### config.mk
export PLATFORM = asap7
export DESIGN_NAME = pipe_stage_if
export DESIGN_NICKNAME = d
export VERILOG_FILES = /design/src/rtl/pipe_pkg.sv /design/src/rtl/mux4x32.sv /design/src/rtl/sat_counter.sv /design/src/rtl/pipe_stage_if.sv
export SDC_FILE = /design/constraint.sdc
export NUM_CORES = 1
export LEC_CHECK = 0
export ABC_AREA = 1
export ABC_CLOCK_PERIOD_IN_PS = 352
export BUFFER_PORTS_ARGS = -buffer_cell BUFx4_ASAP7_75t_R
export CORE_UTILIZATION = 38
export CORNER = TC
export CTS_BUF_LIST = BUFx2_ASAP7_75t_R BUFx4_ASAP7_75t_R BUFx8_ASAP7_75t_R
export CTS_CLUSTER_SIZE = 28
export DETAILED_ROUTE_END_ITERATION = 10
export PLACE_DENSITY = 0.58
export SLEW_MARGIN = 15
export SYNTH_ARGS = -nofsm -noshare
export SYNTH_HDL_FRONTEND = slang
export SYNTH_SLANG_ARGS = --single-unit
### constraint.sdc
# times in ps, capacitances in fF
create_clock -name clock -period 352 [get_ports clock]
set_clock_uncertainty 20 [all_clocks]
set_input_delay 17.6 -clock clock [delete_from_list [all_inputs] [get_ports clock]]
set_output_delay 17.6 -clock clock [all_outputs]
set_load 2 [all_outputs]
### src/rtl/pipe_pkg.sv
// Shared definitions for the pipeline stages: next-PC source encodings and the NOP word.
// Also holds the word-alignment helper used by the fetch stage.
package pipe_pkg;

    localparam logic [1:0] PCSRC_SEQ = 2'b00;
    localparam logic [1:0] PCSRC_BR  = 2'b01;
    localparam logic [1:0] PCSRC_JR  = 2'b10;
    localparam logic [1:0] PCSRC_J   = 2'b11;

    localparam logic [31:0] NOP_INST = 32'h0000_0000;

    function automatic logic [31:0] wordAlign(input logic [31:0] addr);
        return {addr[31:2], 2'b00};
    endfunction

endpackage

### src/rtl/mux4x32.sv
// Four-way 32-bit multiplexer, used for next-PC selection.
// Select encodings follow the pcsource values from the ID stage.
module mux4x32
    import pipe_pkg::*;
(
    input  logic [31:0] a0,
    input  logic [31:0] a1,
    input  logic [31:0] a2,
    input  logic [31:0] a3,
    input  logic [1:0]  s,
    output logic [31:0] y
);

    always_comb begin
        y = a0;
        case (s)
            PCSRC_SEQ: y = a0;
            PCSRC_BR:  y = a1;
            PCSRC_JR:  y = a2;
            PCSRC_J:   y = a3;
            default:   y = a0;
        endcase
    end

endmodule

### src/rtl/sat_counter.sv
// Saturating up-counter with synchronous active-high reset.
// Holds at all-ones instead of wrapping so long runs never read back as small values.
module sat_counter #(
    parameter int W = 32
) (
    input  logic         clock,
    input  logic         reset,
    input  logic         inc,
    output logic [W-1:0] count
);

    logic [W-1:0] r_count;

    always_ff @(posedge clock) begin
        if (reset) begin
            r_count <= '0;
        end else if (inc && (r_count != {W{1'b1}})) begin
            r_count <= r_count + W'(1);
        end
    end

    assign count = r_count;

endmodule

### src/rtl/pipe_stage_if.sv
// Instruction-fetch stage: PC register, next-PC selection, IF/ID register,
// sticky misalignment flag and fetch/stall counters. Delayed-branch: nothing is flushed.
module pipe_stage_if
    import pipe_pkg::*;
#(
    parameter logic [31:0] RESET_PC = 32'h0000_0000,
    parameter int          CNT_W    = 32
) (
    input  logic             clock,
    input  logic             reset,
    input  logic             wpcir,
    input  logic [1:0]       pcsource,
    input  logic [31:0]      branch_target,
    input  logic [31:0]      jump_target,
    input  logic [31:0]      reg_target,
    output logic [31:0]      imem_addr,
    input  logic [31:0]      imem_rdata,
    output logic [31:0]      ID_pc_plus_4,
    output logic [31:0]      inst_stored,
    output logic [31:0]      IF_pc,
    output logic             misalign_err,
    output logic [CNT_W-1:0] cnt_fetch,
    output logic [CNT_W-1:0] cnt_stall
);

    logic [31:0] r_pc;
    logic [31:0] r_idPcPlus4;
    logic [31:0] r_inst;
    logic        r_misalignErr;

    logic [31:0] w_pcPlus4;
    logic [31:0] w_npc;
    logic        w_misalign;

    assign w_pcPlus4 = r_pc + 32'd4;

    mux4x32 uNpcMux (
        .a0 (w_pcPlus4),
        .a1 (branch_target),
        .a2 (reg_target),
        .a3 (jump_target),
        .s  (pcsource),
        .y  (w_npc)
    );

    // Sequential fetches are always aligned, so only redirects can raise the flag.
    assign w_misalign = wpcir && (pcsource != PCSRC_SEQ) && (w_npc[1:0] != 2'b00);

    always_ff @(posedge clock) begin
        if (reset) begin
            r_pc          <= RESET_PC;
            r_idPcPlus4   <= RESET_PC;
            r_inst        <= NOP_INST;
            r_misalignErr <= 1'b0;
        end else begin
            if (wpcir) begin
                r_pc        <= wordAlign(w_npc);
                r_idPcPlus4 <= w_pcPlus4;
                r_inst      <= imem_rdata;
            end
            if (w_misalign) begin
                r_misalignErr <= 1'b1;
            end
        end
    end

    sat_counter #(.W(CNT_W)) uFetchCnt (
        .clock (clock),
        .reset (reset),
        .inc   (wpcir),
        .count (cnt_fetch)
    );

    sat_counter #(.W(CNT_W)) uStallCnt (
        .clock (clock),
        .reset (reset),
        .inc   (~wpcir),
        .count (cnt_stall)
    );

    assign imem_addr    = r_pc;
    assign IF_pc        = r_pc;
    assign ID_pc_plus_4 = r_idPcPlus4;
    assign inst_stored  = r_inst;
    assign misalign_err = r_misalignErr;

endmodule

### asap7_excerpts/config.mk
# From asap7/config.mk (excerpt)
# A value set with ?= is a default, which the design's own settings replace.
export DONT_USE_CELLS          = *x1p*_ASAP7* *xp*_ASAP7*
export DONT_USE_CELLS          += SDF* ICG*
export IO_PLACER_H             ?= M4
export IO_PLACER_V             ?= M5
export MIN_ROUTING_LAYER       ?= M2
export MIN_CLK_ROUTING_LAYER   ?= M4
export MAX_ROUTING_LAYER       ?= M7
### asap7_excerpts/tech.lef
# From asap7/lef/asap7_tech_1x_201209.lef (excerpt)
LAYER M1
  TYPE ROUTING ;
  DIRECTION VERTICAL ;
  PITCH 0.036 ;
  WIDTH 0.018 ;
END M1
LAYER M2
  TYPE ROUTING ;
  DIRECTION HORIZONTAL ;
  WIDTH 0.018 ;
  PITCH 0.045 0.036 ;
END M2
LAYER M3
  TYPE ROUTING ;
  DIRECTION VERTICAL ;
  PITCH 0.036 ;
  WIDTH 0.018 ;
END M3
LAYER M4
  TYPE ROUTING ;
  DIRECTION HORIZONTAL ;
  PITCH 0.048 ;
  WIDTH 0.024 ;
END M4
LAYER M5
  TYPE ROUTING ;
  DIRECTION VERTICAL ;
  PITCH 0.048 ;
  WIDTH 0.024 ;
END M5
LAYER M6
  TYPE ROUTING ;
  DIRECTION HORIZONTAL ;
  PITCH 0.064 ;
  WIDTH 0.032 ;
END M6
LAYER M7
  TYPE ROUTING ;
  DIRECTION VERTICAL ;
  PITCH 0.064 ;
  WIDTH 0.032 ;
  TYPE ROUTING ;
  DIRECTION VERTICAL ;
END M7
# From asap7/lef/asap7sc7p5t_28_R_1x_220121a.lef (excerpt)
SITE asap7sc7p5t
  CLASS CORE ;
  SIZE 0.054 BY 0.270 ;
END asap7sc7p5t
### asap7_excerpts/setRC.tcl
# From asap7/setRC.tcl (excerpt)
# kohm/um and fF/um, for estimates until the routed wires are extracted.
set_layer_rc -layer M2 -resistance 4.62311E-02 -capacitance 1.84542E-01
set_layer_rc -layer M3 -resistance 3.63251E-02 -capacitance 1.53955E-01
set_layer_rc -layer M4 -resistance 2.03083E-02 -capacitance 1.89434E-01
set_layer_rc -layer M5 -resistance 1.93005E-02 -capacitance 1.71593E-01
set_layer_rc -layer M6 -resistance 1.18619E-02 -capacitance 1.76146E-01
set_layer_rc -layer M7 -resistance 1.25311E-02 -capacitance 1.47030E-01
set_wire_rc -signal -resistance 3.23151E-02 -capacitance 1.73323E-01
set_wire_rc -clock -resistance 5.13971E-02 -capacitance 1.44549E-01
### asap7_excerpts/cells.lib
/* Excerpt of the cell library that the flow read, with its values unchanged. Cells: for some kinds
   of gate, the type with the most instances after synthesis (run 1). It also covers part of the
   worst setup path after synthesis (run 1). Delay tables are given for some arcs of that path, cut
   to the rows and columns near its slews and loads. Units and nominal conditions, the same in each
   file, are given once. Everything else is left out. */
/* asap7/lib/NLDM/asap7sc7p5t_AO_RVT_TT_nldm_211120.lib.gz */
library (asap7sc7p5t_AO_RVT_TT_nldm_211120) {
  delay_model : table_lookup;
  capacitive_load_unit (1,ff);
  leakage_power_unit : "1pW";
  time_unit : "1ps";
  voltage_unit : "1V";
  input_threshold_pct_fall : 50;
  input_threshold_pct_rise : 50;
  nom_temperature : 25;
  nom_voltage : 0.7;
  output_threshold_pct_fall : 50;
  output_threshold_pct_rise : 50;
  slew_lower_threshold_pct_fall : 10;
  slew_lower_threshold_pct_rise : 10;
  slew_upper_threshold_pct_fall : 90;
  slew_upper_threshold_pct_rise : 90;
  operating_conditions (PVT_0P7V_25C) {
    process : 1;
    temperature : 25;
    voltage : 0.7;
  }
  lu_table_template (delay_template_7x7_x1) {
    variable_1 : input_net_transition;
    variable_2 : total_output_net_capacitance;
  }
  cell (AOI21x1_ASAP7_75t_R) {
    area : 0.11664;
    pin (Y) {
      direction : output;
      function : "(!A1 * !B) + (!A2 * !B)";
      max_capacitance : 23.04;
      timing () {
        related_pin : "A2";
        timing_sense : negative_unate;
        timing_type : combinational;
        cell_rise (delay_template_7x7_x1) {
          index_1 ("5, 10, 20, 40, 80");
          index_2 ("0.36, 0.72, 1.44, 2.88, 5.76, 11.52");
          values ( \
            "8.81627, 10.2534, 13.0825, 18.6841, 29.846, 52.1161", \
            "10.205, 11.6247, 14.4887, 20.0967, 31.2791, 53.5571", \
            "12.4691, 14.1163, 17.1697, 22.8172, 33.9947, 56.2696", \
            "15.6743, 17.6764, 21.3561, 27.8388, 39.3208, 61.6117", \
            "20.0445, 22.7222, 27.3163, 35.4464, 48.9634, 72.4076" \
          );
        }
      }
    }
    pin (A1) {
      direction : input;
      capacitance : 1.11252;
    }
    pin (A2) {
      direction : input;
      capacitance : 0.963289;
    }
    pin (B) {
      direction : input;
      capacitance : 1.13437;
    }
  }
}
/* asap7/lib/NLDM/asap7sc7p5t_INVBUF_RVT_TT_nldm_220122.lib.gz */
library (asap7sc7p5t_INVBUF_RVT_TT_nldm_211120) {
  lu_table_template (delay_template_7x7_x1) {
    variable_1 : input_net_transition;
    variable_2 : total_output_net_capacitance;
  }
  cell (BUFx6f_ASAP7_75t_R) {
    area : 0.1458;
    pin (Y) {
      direction : output;
      function : "A";
      max_capacitance : 184.32;
      timing () {
        related_pin : "A";
        timing_sense : positive_unate;
        timing_type : combinational;
        cell_rise (delay_template_7x7_x1) {
          index_1 ("20, 40, 80");
          index_2 ("5.76, 11.52");
          values ( \
            "22.1322, 26.3731", \
            "27.1907, 31.4782", \
            "34.1041, 38.4662" \
          );
        }
      }
    }
    pin (A) {
      direction : input;
      capacitance : 1.20287;
    }
  }
  cell (INVx1_ASAP7_75t_R) {
    area : 0.04374;
    leakage_power () {
      value : 51.1588;
    }
    pin (Y) {
      direction : output;
      function : "!A";
      max_capacitance : 46.08;
    }
    pin (A) {
      direction : input;
      capacitance : 0.619928;
    }
  }
}
/* asap7/lib/NLDM/asap7sc7p5t_SEQ_RVT_TT_nldm_220123.lib */
library (asap7sc7p5t_SEQ_RVT_TT_nldm_220123) {
  cell (DFFHQNx1_ASAP7_75t_R) {
    area : 0.2916;
    leakage_power () {
      value : 229.737;
    }
    pin (QN) {
      direction : output;
      function : "IQN";
      max_capacitance : 46.08;
    }
    pin (CLK) {
      direction : input;
      capacitance : 0.474736;
    }
    pin (D) {
      direction : input;
      capacitance : 0.558822;
    }
    ff (IQN,IQNN) {
      clocked_on : "CLK";
      next_state : "!D";
    }
  }
}
/* asap7/lib/NLDM/asap7sc7p5t_SIMPLE_RVT_TT_nldm_211120.lib.gz */
library (asap7sc7p5t_SIMPLE_RVT_TT_nldm_211120) {
  lu_table_template (delay_template_7x7_x1) {
    variable_1 : input_net_transition;
    variable_2 : total_output_net_capacitance;
  }
  cell (NAND2x2_ASAP7_75t_R) {
    area : 0.1458;
    pin (Y) {
      direction : output;
      function : "(!A) + (!B)";
      max_capacitance : 92.16;
      timing () {
        related_pin : "B";
        timing_sense : negative_unate;
        timing_type : combinational;
        cell_rise (delay_template_7x7_x1) {
          index_1 ("10, 20, 40, 80");
          index_2 ("1.44, 2.88, 5.76");
          values ( \
            "10.295, 13.3457, 19.2224", \
            "13.4508, 16.9193, 22.8014", \
            "17.9853, 22.6464, 30.0821", \
            "24.4276, 30.8978, 40.9095" \
          );
        }
      }
    }
    pin (A) {
      direction : input;
      capacitance : 1.92205;
    }
    pin (B) {
      direction : input;
      capacitance : 2.03952;
    }
  }
  cell (NOR2x1_ASAP7_75t_R) {
    area : 0.08748;
    leakage_power () {
      value : 82.0628;
    }
    pin (Y) {
      direction : output;
      function : "(!A * !B)";
      max_capacitance : 46.08;
    }
    pin (A) {
      direction : input;
      capacitance : 1.00136;
    }
    pin (B) {
      direction : input;
      capacitance : 1.01718;
    }
  }
  cell (NOR3x1_ASAP7_75t_R) {
    area : 0.16038;
    pin (Y) {
      direction : output;
      function : "(!A * !B * !C)";
      max_capacitance : 46.08;
      timing () {
        related_pin : "B";
        timing_sense : negative_unate;
        timing_type : combinational;
        cell_fall (delay_template_7x7_x1) {
          index_1 ("20, 40");
          index_2 ("1.44, 2.88");
          values ( \
            "18.0565, 22.9259", \
            "23.8804, 29.8955" \
          );
        }
      }
    }
    pin (A) {
      direction : input;
      capacitance : 1.31584;
    }
    pin (B) {
      direction : input;
      capacitance : 1.27821;
    }
    pin (C) {
      direction : input;
      capacitance : 1.2352;
    }
  }
}
# Word level (Yosys, flattened, before mapping)
# Cells that the tools add are included.
[classes] n_addsub=3 n_eq_ne=5 muxes=1 bitwise_logic=1 reduce_logical=7
[op_table] op="32-bit case mux with 4 select lines" n=1
[op_table] op="32-bit by 1-bit adder with 32-bit output, second input constant" n=2
[op_table] op="32-bit != test, second input constant" n=2
[op_table] op="32-bit by 3-bit adder with 32-bit output, second input constant" n=1
[op_table] op="2-bit equality test, second input constant" n=2
[op_table] op="1-bit logical AND" n=4
[op_table] op="2-bit nonzero test" n=2
[op_table] op="2-bit by 1-bit equality test with 1-bit output, second input constant" n=1
[op_table] op="2-bit logical NOT" n=1
[op_table] op="1-bit NOT" n=1
[word_totals] reg_bits=159 inputBits=133 output_inout_bits=193 elab_cells=23

# Longest topological paths before layout
# Gate-level depths: netlist (run 1).
[logic_depth] word_depth=4 depth_mapped=10 mapped_depth_nobuf=9

# Modules after synthesis
# From an unflattened synthesis (run 1), not the netlist that was laid out.
[hier_totals] cells_unflattened=1585 hier_area_um2=173.444
[modules_own_cells] module="pipe_stage_if" instances=1 cells_per_inst=607 area_per_inst_um2=71.894 seq_area_each_um2=27.119
[modules_own_cells] module="sat_counter" instances=2 cells_per_inst=316 area_per_inst_um2=35.152 seq_area_each_um2=9.331
[modules_own_cells] module="mux4x32" instances=1 cells_per_inst=346 area_per_inst_um2=31.245 seq_area_each_um2=0.000

# Least setup slack after synthesis (run 1)
# No wires, ideal clock.
[synth_path] path_kind="reg2reg" startpoint="register uFetchCnt.r_count[13], in the netlist uFetchCnt.count[13]" endpoint="register uFetchCnt.r_count[24], in the netlist uFetchCnt.count[24]" setup_time_ps=21.5 arrival_ps=280.1 required_ps=310.5 setup_slack_ps=30.4 stages_incl_launch_ff=10 path_buffers=1 period_less_slack_ps=321.6 path_cell_list="DFFHQNx1 NOR2x2 NAND2x2 NOR2x1 NAND2x2 NOR3x1 AOI21x1 BUFx6f OAI21x1 AOI21x1"
[synth_between] elab_chain_len=2 elab_cells_between_ends=3 cone_classes="add/sub: 1; eq/ne: 1; reduce/logical: 1"
[synth_lines] item="start, declared" line="sat_counter.sv:12" text="logic [W-1:0] r_count;"
[synth_lines] item="start signal, assigned" line="sat_counter.sv:18" text="r_count <= r_count + W'(1);"
[synth_lines] item="parallel branches: the longest is 2 deep, another holds 32-bit by 1-bit adder with 32-bit output"
# Several ways; the timed one is not identified.
# A chain may end at the register's enable or synchronous reset.

# Final worst setup path (run 1)
[layout_path] startpoint="register r_pc[2], in the netlist IF_pc[2]" endpoint="register r_pc[20], in the netlist IF_pc[20]"
[layout_between] elab_chain_len=2
[layout_lines] item="start, declared" line="pipe_stage_if.sv:26" text="logic [31:0] r_pc;"
[layout_lines] item="start signal, assigned" line="pipe_stage_if.sv:57" text="r_pc <= wordAlign(w_npc);"
[layout_lines] item="32-bit by 3-bit adder with 32-bit output" line="pipe_stage_if.sv:35" text="assign w_pcPlus4 = r_pc + 32'd4;"
[layout_lines] item="32-bit case mux with 4 select lines" line="mux4x32.sv:16" text="case (s)"
# No other way between the ends.

# Cells and area after synthesis (run 1), for the excerpt's cell types
[synth_cell_usage] cell="INVx1" n=184 area_um2=8.048
[synth_cell_usage] cell="DFFHQNx1" n=157 area_um2=45.781
[synth_cell_usage] cell="NOR2x1" n=137 area_um2=11.985
[synth_cell_usage] cell="AOI21x1" n=92 area_um2=10.731
[synth_cell_usage] cell="NOR3x1" n=17 area_um2=2.726
[synth_cell_usage] cell="NAND2x2" n=14 area_um2=2.041
[synth_cell_usage] cell="BUFx6f" n=4 area_um2=0.583
[synth_cell_usage] cell="types not in the excerpt (27)" n=645 area_um2=65.843
[synth_cell_usage] cell="total" n=1250 area_um2=147.739

# Worst setup path after synthesis (run 1), arc by arc
# No wires, ideal clock.
[synth_path_start] path_kind="reg2reg" launch_clk_at_ps=0.0
[synth_path_arcs] cell="DFFHQNx1" pins="CLK -> QN" edge_in_out="rise -> rise" input_transition_ps=0.0 load_cap_fF=5.26 arc_delay_ps=68.9
[synth_path_arcs] cell="NOR2x2" pins="A -> Y" edge_in_out="rise -> fall" input_transition_ps=56.6 load_cap_fF=3.31 arc_delay_ps=26.0
[synth_path_arcs] cell="NAND2x2" pins="A -> Y" edge_in_out="fall -> rise" input_transition_ps=27.0 load_cap_fF=3.16 arc_delay_ps=21.6
[synth_path_arcs] cell="NOR2x1" pins="B -> Y" edge_in_out="rise -> fall" input_transition_ps=24.2 load_cap_fF=2.04 arc_delay_ps=18.1
[synth_path_arcs] cell="NAND2x2" pins="B -> Y" edge_in_out="fall -> rise" input_transition_ps=21.7 load_cap_fF=3.56 arc_delay_ps=18.8
[synth_path_arcs] cell="NOR3x1" pins="B -> Y" edge_in_out="rise -> fall" input_transition_ps=24.1 load_cap_fF=1.51 arc_delay_ps=19.5
[synth_path_arcs] cell="AOI21x1" pins="A2 -> Y" edge_in_out="fall -> rise" input_transition_ps=25.2 load_cap_fF=7.96 arc_delay_ps=43.9
[synth_path_arcs] cell="BUFx6f" pins="A -> Y" edge_in_out="rise -> rise" input_transition_ps=75.1 load_cap_fF=11.19 arc_delay_ps=37.4
[synth_path_arcs] cell="OAI21x1" pins="B -> Y" edge_in_out="rise -> fall" input_transition_ps=22.3 load_cap_fF=0.96 arc_delay_ps=13.7
[synth_path_arcs] cell="AOI21x1" pins="A2 -> Y" edge_in_out="fall -> rise" input_transition_ps=14.9 load_cap_fF=0.56 arc_delay_ps=12.2
[synth_path_end] arrival_ps=280.1 required_ps=310.5 setup_slack_ps=30.4

==> results of run 1 <==
==> where the power goes <==
group | internal (µW) | switching (µW) | total, µW
logic | 196 | 149 | 346
clock network | 176 | 216 | 392
registers | 552 | 17.5 | 570
total | 924 | 383 | 1310
==> stage by stage <==
step / area (µm²) / power, µW / util [%]
final: 209 / 1310 / 54.7
after global routing: 209 / 1350 / 54.7
after CTS: 208 / 1310 / 54.5
after detailed placement: 182 / 867 / 47.7
after global placement: 182 / 867 / 47.7
after floorplan: 148 / 760 / -
==> final cells by class <==
type | instances | area (µm²) | area share (%)
clock buffers | 17 | 2.90 | 1.39
multi-input cells | 802 | 86.2 | 41.2
flip-flops and latches | 157 | 45.8 | 21.9
clock inverters | 15 | 1.20 | 0.572
inverters | 197 | 8.89 | 4.26
well taps | 144 | 4.20 | 2.01
tie cells | 6 | 0.262 | 0.126
repair buffers | 670 | 59.5 | 28.5
==> how the worst max path moves through the flow <==
stage	from	to	slack (ps)	cells after the start
after detailed placement	uStallCnt.count[17]	uStallCnt.count[11]	6	10
after CTS	IF_pc[2]	IF_pc[17]	5	8
after global placement	uStallCnt.count[13]	uStallCnt.count[11]	10	10
after global routing	IF_pc[2]	IF_pc[20]	1	9
after floorplan	uFetchCnt.count[13]	uFetchCnt.count[24]	30	9
final	IF_pc[2]	IF_pc[20]	11	9
==> cells in the final DEF (no fill, tap or decap), types with 2 or more instances in the layout <==
cell | synthesis | routed
AND2x2 | 38 | 38
AND2x4 | 2 | 2
AND3x1 | 27 | 27
AND4x1 | 4 | 4
AND5x1 | 2 | 2
AO21x1 | 54 | 54
AO221x1 | 12 | 12
AO22x1 | 13 | 13
AOI21x1 | 92 | 92
AOI221x1 | 6 | 6
BUFx10 | 0 | 2
BUFx2 | 88 | 304
BUFx3 | 1 | 37
BUFx4 | 0 | 320
BUFx6f | 4 | 8
BUFx8 | 0 | 16
DFFHQNx1 | 157 | 157
INVx1 | 184 | 182
INVx2 | 12 | 18
INVx3 | 0 | 4
INVx4 | 1 | 5
INVx6 | 0 | 3
NAND2x1 | 125 | 125
NAND2x2 | 14 | 14
NAND3x1 | 26 | 25
NAND3x2 | 2 | 3
NOR2x1 | 137 | 136
NOR2x2 | 10 | 11
NOR3x1 | 17 | 17
OA21x2 | 119 | 119
OAI21x1 | 41 | 41
OAI22x1 | 12 | 12
OR2x2 | 3 | 3
OR3x1 | 4 | 4
OR4x1 | 11 | 11
TIELOx1 | 1 | 6
XOR2x2 | 29 | 29
==> state kept, by name, indices dropped and copies added (netlist names) <==
register and flops:
inst_stored 32, uFetchCnt.count 32, uStallCnt.count 32, ID_pc_plus_4 30, IF_pc 30, misalign_err 1
==> critical path, cell delays in order (launching register included) <==
cell and delay, ps:
DFFHQNx1 76, NOR2x2 31, NAND2x2 30, NOR3x1 36, NAND2x2 42, OAI21x1 17, NOR2x1 23, NAND2x1 12
AOI21x1 14, BUFx2 23
==> metal layers <==
layer	global-route usage, %	vias to the layer above
M2	23.3	6950
M4	4.66	189
M5	2.82	0
M7	0	-
M1	-	5188
M6	0	0
M3	21.9	662
==> repair_timing <==
action                                  4_1_cts  5_1_grt
gates resized for setup                       0        2
hold endpoints to repair                    102        1
endpoints found under the setup margin        0       30
hold buffers                                303        1
setup buffers                                 0        3
==> kinds of logic (layout without fill, tap and decap cells) <==
kind of cell              Yosys count  after routing  share of synthesized area, %
DFF                               157            157                          31.0
AOI/OAI and AO/OA                 349            349                          26.3
and+or+nand+nor                   423            423                          28.7
other                               1              6                        0.0296
xor gates and xnor gates           30             30                          3.26
buffers and inverters             290            899                          10.8
==> cells in the mapped netlist (3+ instances only) <==
master,count
AO21x1,54
NAND2x1,125
AND2x2,38
NOR2x1,137
OR3x1,4
NOR2x2,10
AO22x1,13
AND3x1,27
INVx2,12
BUFx6f,4
INVx1,184
BUFx2,88
OAI22x1,12
NOR3x1,17
XOR2x2,29
AO221x1,12
NAND3x1,26
OR2x2,3
OR4x1,11
AND4x1,4
AOI21x1,92
AOI221x1,6
OAI21x1,41
DFFHQNx1,157
OA21x2,119
NAND2x2,14
==> impl_metrics.ini, run 1 <==
[status]
status = finished, final reports clean

[synth]
ys_seq_area_share_pct = 31.0
syn_inst = 1250
synth.yosys.warnings = 1
synth_cell_types = 34
async_reset_ff_share_pct = 0
yosysTopAreaCellShare_pct = 31.0
ys.flop_type = DFFHQNx1
synth_area_leaders = DFFHQNx1 (31%), OA21x2 (8.2%), NOR2x1 (8.1%), NAND2x1 (7.4%), AOI21x1 (7.3%)
yosysTopAreaCell = DFFHQNx1
syn_avg_cell_area_um2 = 0.118
netlist_area_um2 = 148
ys_seq_elements = 157

[sta]
slew-limit-headroom_pct = 36.3
rsz0062_at_grt = no
worstMarginPinSlew_ps = 204
finalHoldViolations = 0
holdWs_ps = 7.09
max_freq_mhz = 2930
timing.final.crit_share_pct = 96.9
finalMaxSlewViolations = 0
setup_viol = 0
period_minus_slack_ps = 341
setup_tns_ps = 0
setup_ws_ps = 10.9

[placement]
place_congestion = 0.579
place_ws_ps = 6.37
hpwl_um = 3110
dp.cells = 1669
port_buffers = 319

[die]
fp-row-count = 72
dieArea_um2 = 472
die_h_um = 21.7
initial_core_util_pct = 38.7
ios = 326
core_area_um2 = 382
die_x_um = 21.7

[grt]
grt_max_degree = 75
grt_pass1_vias = 12739
grt_usage_pct = 10.8
gr-total-overflow = 0
grt_pass1_wl_um = 6590

[clock_network]
cts_buffers = 17
clockBufferDepth = 2
cts_tree = done
cts_root_buf = BUFx4
h-tree-depth = 4
cts_sinks = 157
insertion_delay_ps = 82
clkTransAtPathRegs_ps = 19

[route]
final_antenna_net_count = 0
drc = 0
wl_per_cell_um = 2.09
viasPerCell = 6.47
wl_m4_um = 404
dr_total_vias = 12989
drtPass1Iterations = 4
wl_m3_um = 2030
wl_m2_um = 1630
dr.first_iter.drc_count = 140
postRouteWirelength_um = 4210
highest_layer = M5

[worst_hold_path]
holdPathEnd = IF_pc[9]
hold_path.class = input port to flip-flop
holdPathStages = 5
hold_start = branch_target[9]

[critical_path]
crit_fanout = 7
regToRegEndpoint = IF_pc[20]
rr_worst_depth = 9
rrSetupSlack_ps = 11
arrival_ps = 390
worstSetupPathType = flip-flop to flip-flop
reg2reg_from = IF_pc[2]
required_ps = 401
endpoint_kind = flip-flop
start_kind = flip-flop

[power]
leakage_uw = 0.199
power-per-cell-area_mw_per_mm2 = 6260
ir_worst_vdd_mv = 2.86

[final_layout]
nets = 1984
num-fill-cells = 2086
diodes = 0
drive_gt1_share_pct = 50.3
synthToLayoutAreaGrowth_pct = 41.4
fin_cells = 2008

[run]
drv_cap = 0
(Power assumes the default switching activity.)
==> run 2, diff against run 1 <==
==> constraint.sdc (replaced) <==
# times in ps, capacitances in fF
create_clock -name clock -period 352 [get_ports clock]
set_clock_uncertainty 20 [all_clocks]
set_input_delay 35.2 -clock clock [delete_from_list [all_inputs] [get_ports clock]]
set_output_delay 35.2 -clock clock [all_outputs]
set_load 2 [all_outputs]
==> impl_metrics.ini, run 2 (same netlist as run 1, synthesis figures left out) <==
[status]
status = finished, final reports clean

[run]
drv_cap = 0

[grt]
grt_usage_pct = 10.6
grt_pass1_vias = 12287
grt_pass1_wl_um = 6420
grt_max_degree = 65
gr-total-overflow = 0

[final_layout]
layout_common_cells = BUFx4 (320), BUFx2 (200), INVx1 (182)
num-fill-cells = 2109
fin_util_pct = 52.4
fin_cells = 1893
synthToLayoutAreaGrowth_pct = 35.6
final_area_um2 = 200
diodes = 0
mostFrequentLayoutCell = BUFx4
regArea_um2 = 45.8
nets = 1871
drive_gt1_share_pct = 46.9
multi_input_area_um2 = 86.1

[worst_hold_path]
hold_path.class = input port to flip-flop
holdPathStages = 5

[sta]
setup_tns_ps = 0
worstMarginPinSlew_ps = 169
rsz0062_at_grt = no
finalMaxSlewViolations = 0
period_minus_slack_ps = 337
timing.final.crit_share_pct = 95.7
max_freq_mhz = 2970
setup_viol = 0
finalHoldViolations = 0
slew-limit-headroom_pct = 47.1

[power]
p_sw_share_pct = 28.3
clkPwrFrac_pct = 30.5
power-per-cell-area_mw_per_mm2 = 6410
p_sw_uw = 363
internal_power_uw = 921
sequentialPowerShare_pct = 44.5
ir_worst_vdd_mv = 2.23
leakage_uw = 0.190
p_comb_share_pct = 25.0

[critical_path]
max_stage_delay_ps = 64
endpoint_kind = flip-flop
crit_path_frequent_cell = NAND2x1
crit_fanout = 20
rr_worst_depth = 10
arrival_ps = 384
start_kind = flip-flop
crit_path_cell_trace = NOR2x1, NAND2x1, NOR2x1, NAND2x1, NOR2x2, NAND3x1, BUFx10, NAND2x1, AND2x2, NOR2x2
required_ps = 399
worstSetupPathType = flip-flop to flip-flop
cpMaxStageDelayCell = DFFHQNx1

[route]
final_antenna_net_count = 0
drtPass1Iterations = 4
dr.first_iter.drc_count = 169
wl_per_cell_um = 2.18
drc = 0
viasPerCell = 6.58
dr_total_vias = 12459
postRouteWirelength_um = 4130

[clock_network]
cts_tree = done
h-tree-depth = 4
cts_sinks = 157
cts_buffers = 17
insertion_delay_ps = 82
cts_root_buf = BUFx4
clockBufferDepth = 2
clkTransAtPathRegs_ps = 18

[die]
die_h_um = 21.7
initial_core_util_pct = 38.7
core_area_um2 = 382
die_x_um = 21.7
fp-row-count = 72
dieArea_um2 = 472
ios = 326

[placement]
hpwl_um = 3140
place_congestion = 0.584
dp.cells = 1656
port_buffers = 319
place_area_um2 = 181
## run 2: changes by cell type in the layout (fill, tap and decap cells not counted), sizes merged
cell / change
BUF: -111
INV: -4
## run 2: area by class of cell
class / instances / share of cell area [%]
Inverter: 197 / 4.44
Tap cell: 144 / 2.10
Clock buffer: 19 / 1.62
Tie cell: 6 / 0.131
Clock inverter: 11 / 0.422
Sequential cell: 157 / 22.8
Multi-Input combinational cell: 802 / 42.9
Timing Repair Buffer: 557 / 25.5
## run 2: path summary, 6_finish.rpt
| check | start | slack [ps] | to |
|---|---|---|---|
| max | uStallCnt.count[16] | 15 | uStallCnt.count[30] |
| min | branch_target[28] | 7 | IF_pc[28] |
| max reg2reg | uStallCnt.count[16] | 15 | uStallCnt.count[30] |
| min reg2reg | uStallCnt.count[13] | 39 | uStallCnt.count[13] |
## run 2: repair_timing
item	CTS	global route
endpoints found under the setup margin	0	18
endpoints found under the hold margin	62	6
gates resized for setup	0	2
hold buffers	194	6
setup buffers	0	7
## run 2: per-layer routing
layer | vias up | GRT usage [%] | routed length, µm | part of all wire (%)
M7 | - | 0 | 0 | 0
M6 | 0 | 0 | 0 | 0
M5 | 0 | 2.86 | 150 | 3.6
M4 | 175 | 4.43 | 379 | 9.2
M3 | 671 | 21.2 | 1980 | 48
M2 | 6652 | 23.1 | 1620 | 39
M1 | 4961 | - | - | -
## run 2: through the flow
| stage | hold slack (ps) | setup slack [ps] | power [µW] |
|---|---|---|---|
| 6_report | 7.44 | 15.0 | 1280 |
| 5_1_grt | 0.430 | 1.29 | 1320 |
| 4_1_cts | 0.272 | 7.15 | 1290 |
| 3_5_place_dp | 38.2 | 12.6 | 866 |
| 3_3_place_gp | 37.6 | 15.9 | 865 |
| 2_1_floorplan | 24.8 | 30.4 | 760 |
## run 2: worst max-delay path, delay by kind of cell (launching register included)
kind          cells  cell delay, ps
buf+inv           1              34
flops             1              64
simple gates      9             200
## run 2: power groups by stage
stage / Sequential, µW / Clock, µW / Combinational [µW]
floorplan: 587 / 0 / 173
global placement: 589 / 0 / 276
detailed placement: 589 / 0 / 276
CTS: 571 / 400 / 320
global route: 571 / 417 / 335
finish: 571 / 392 / 321
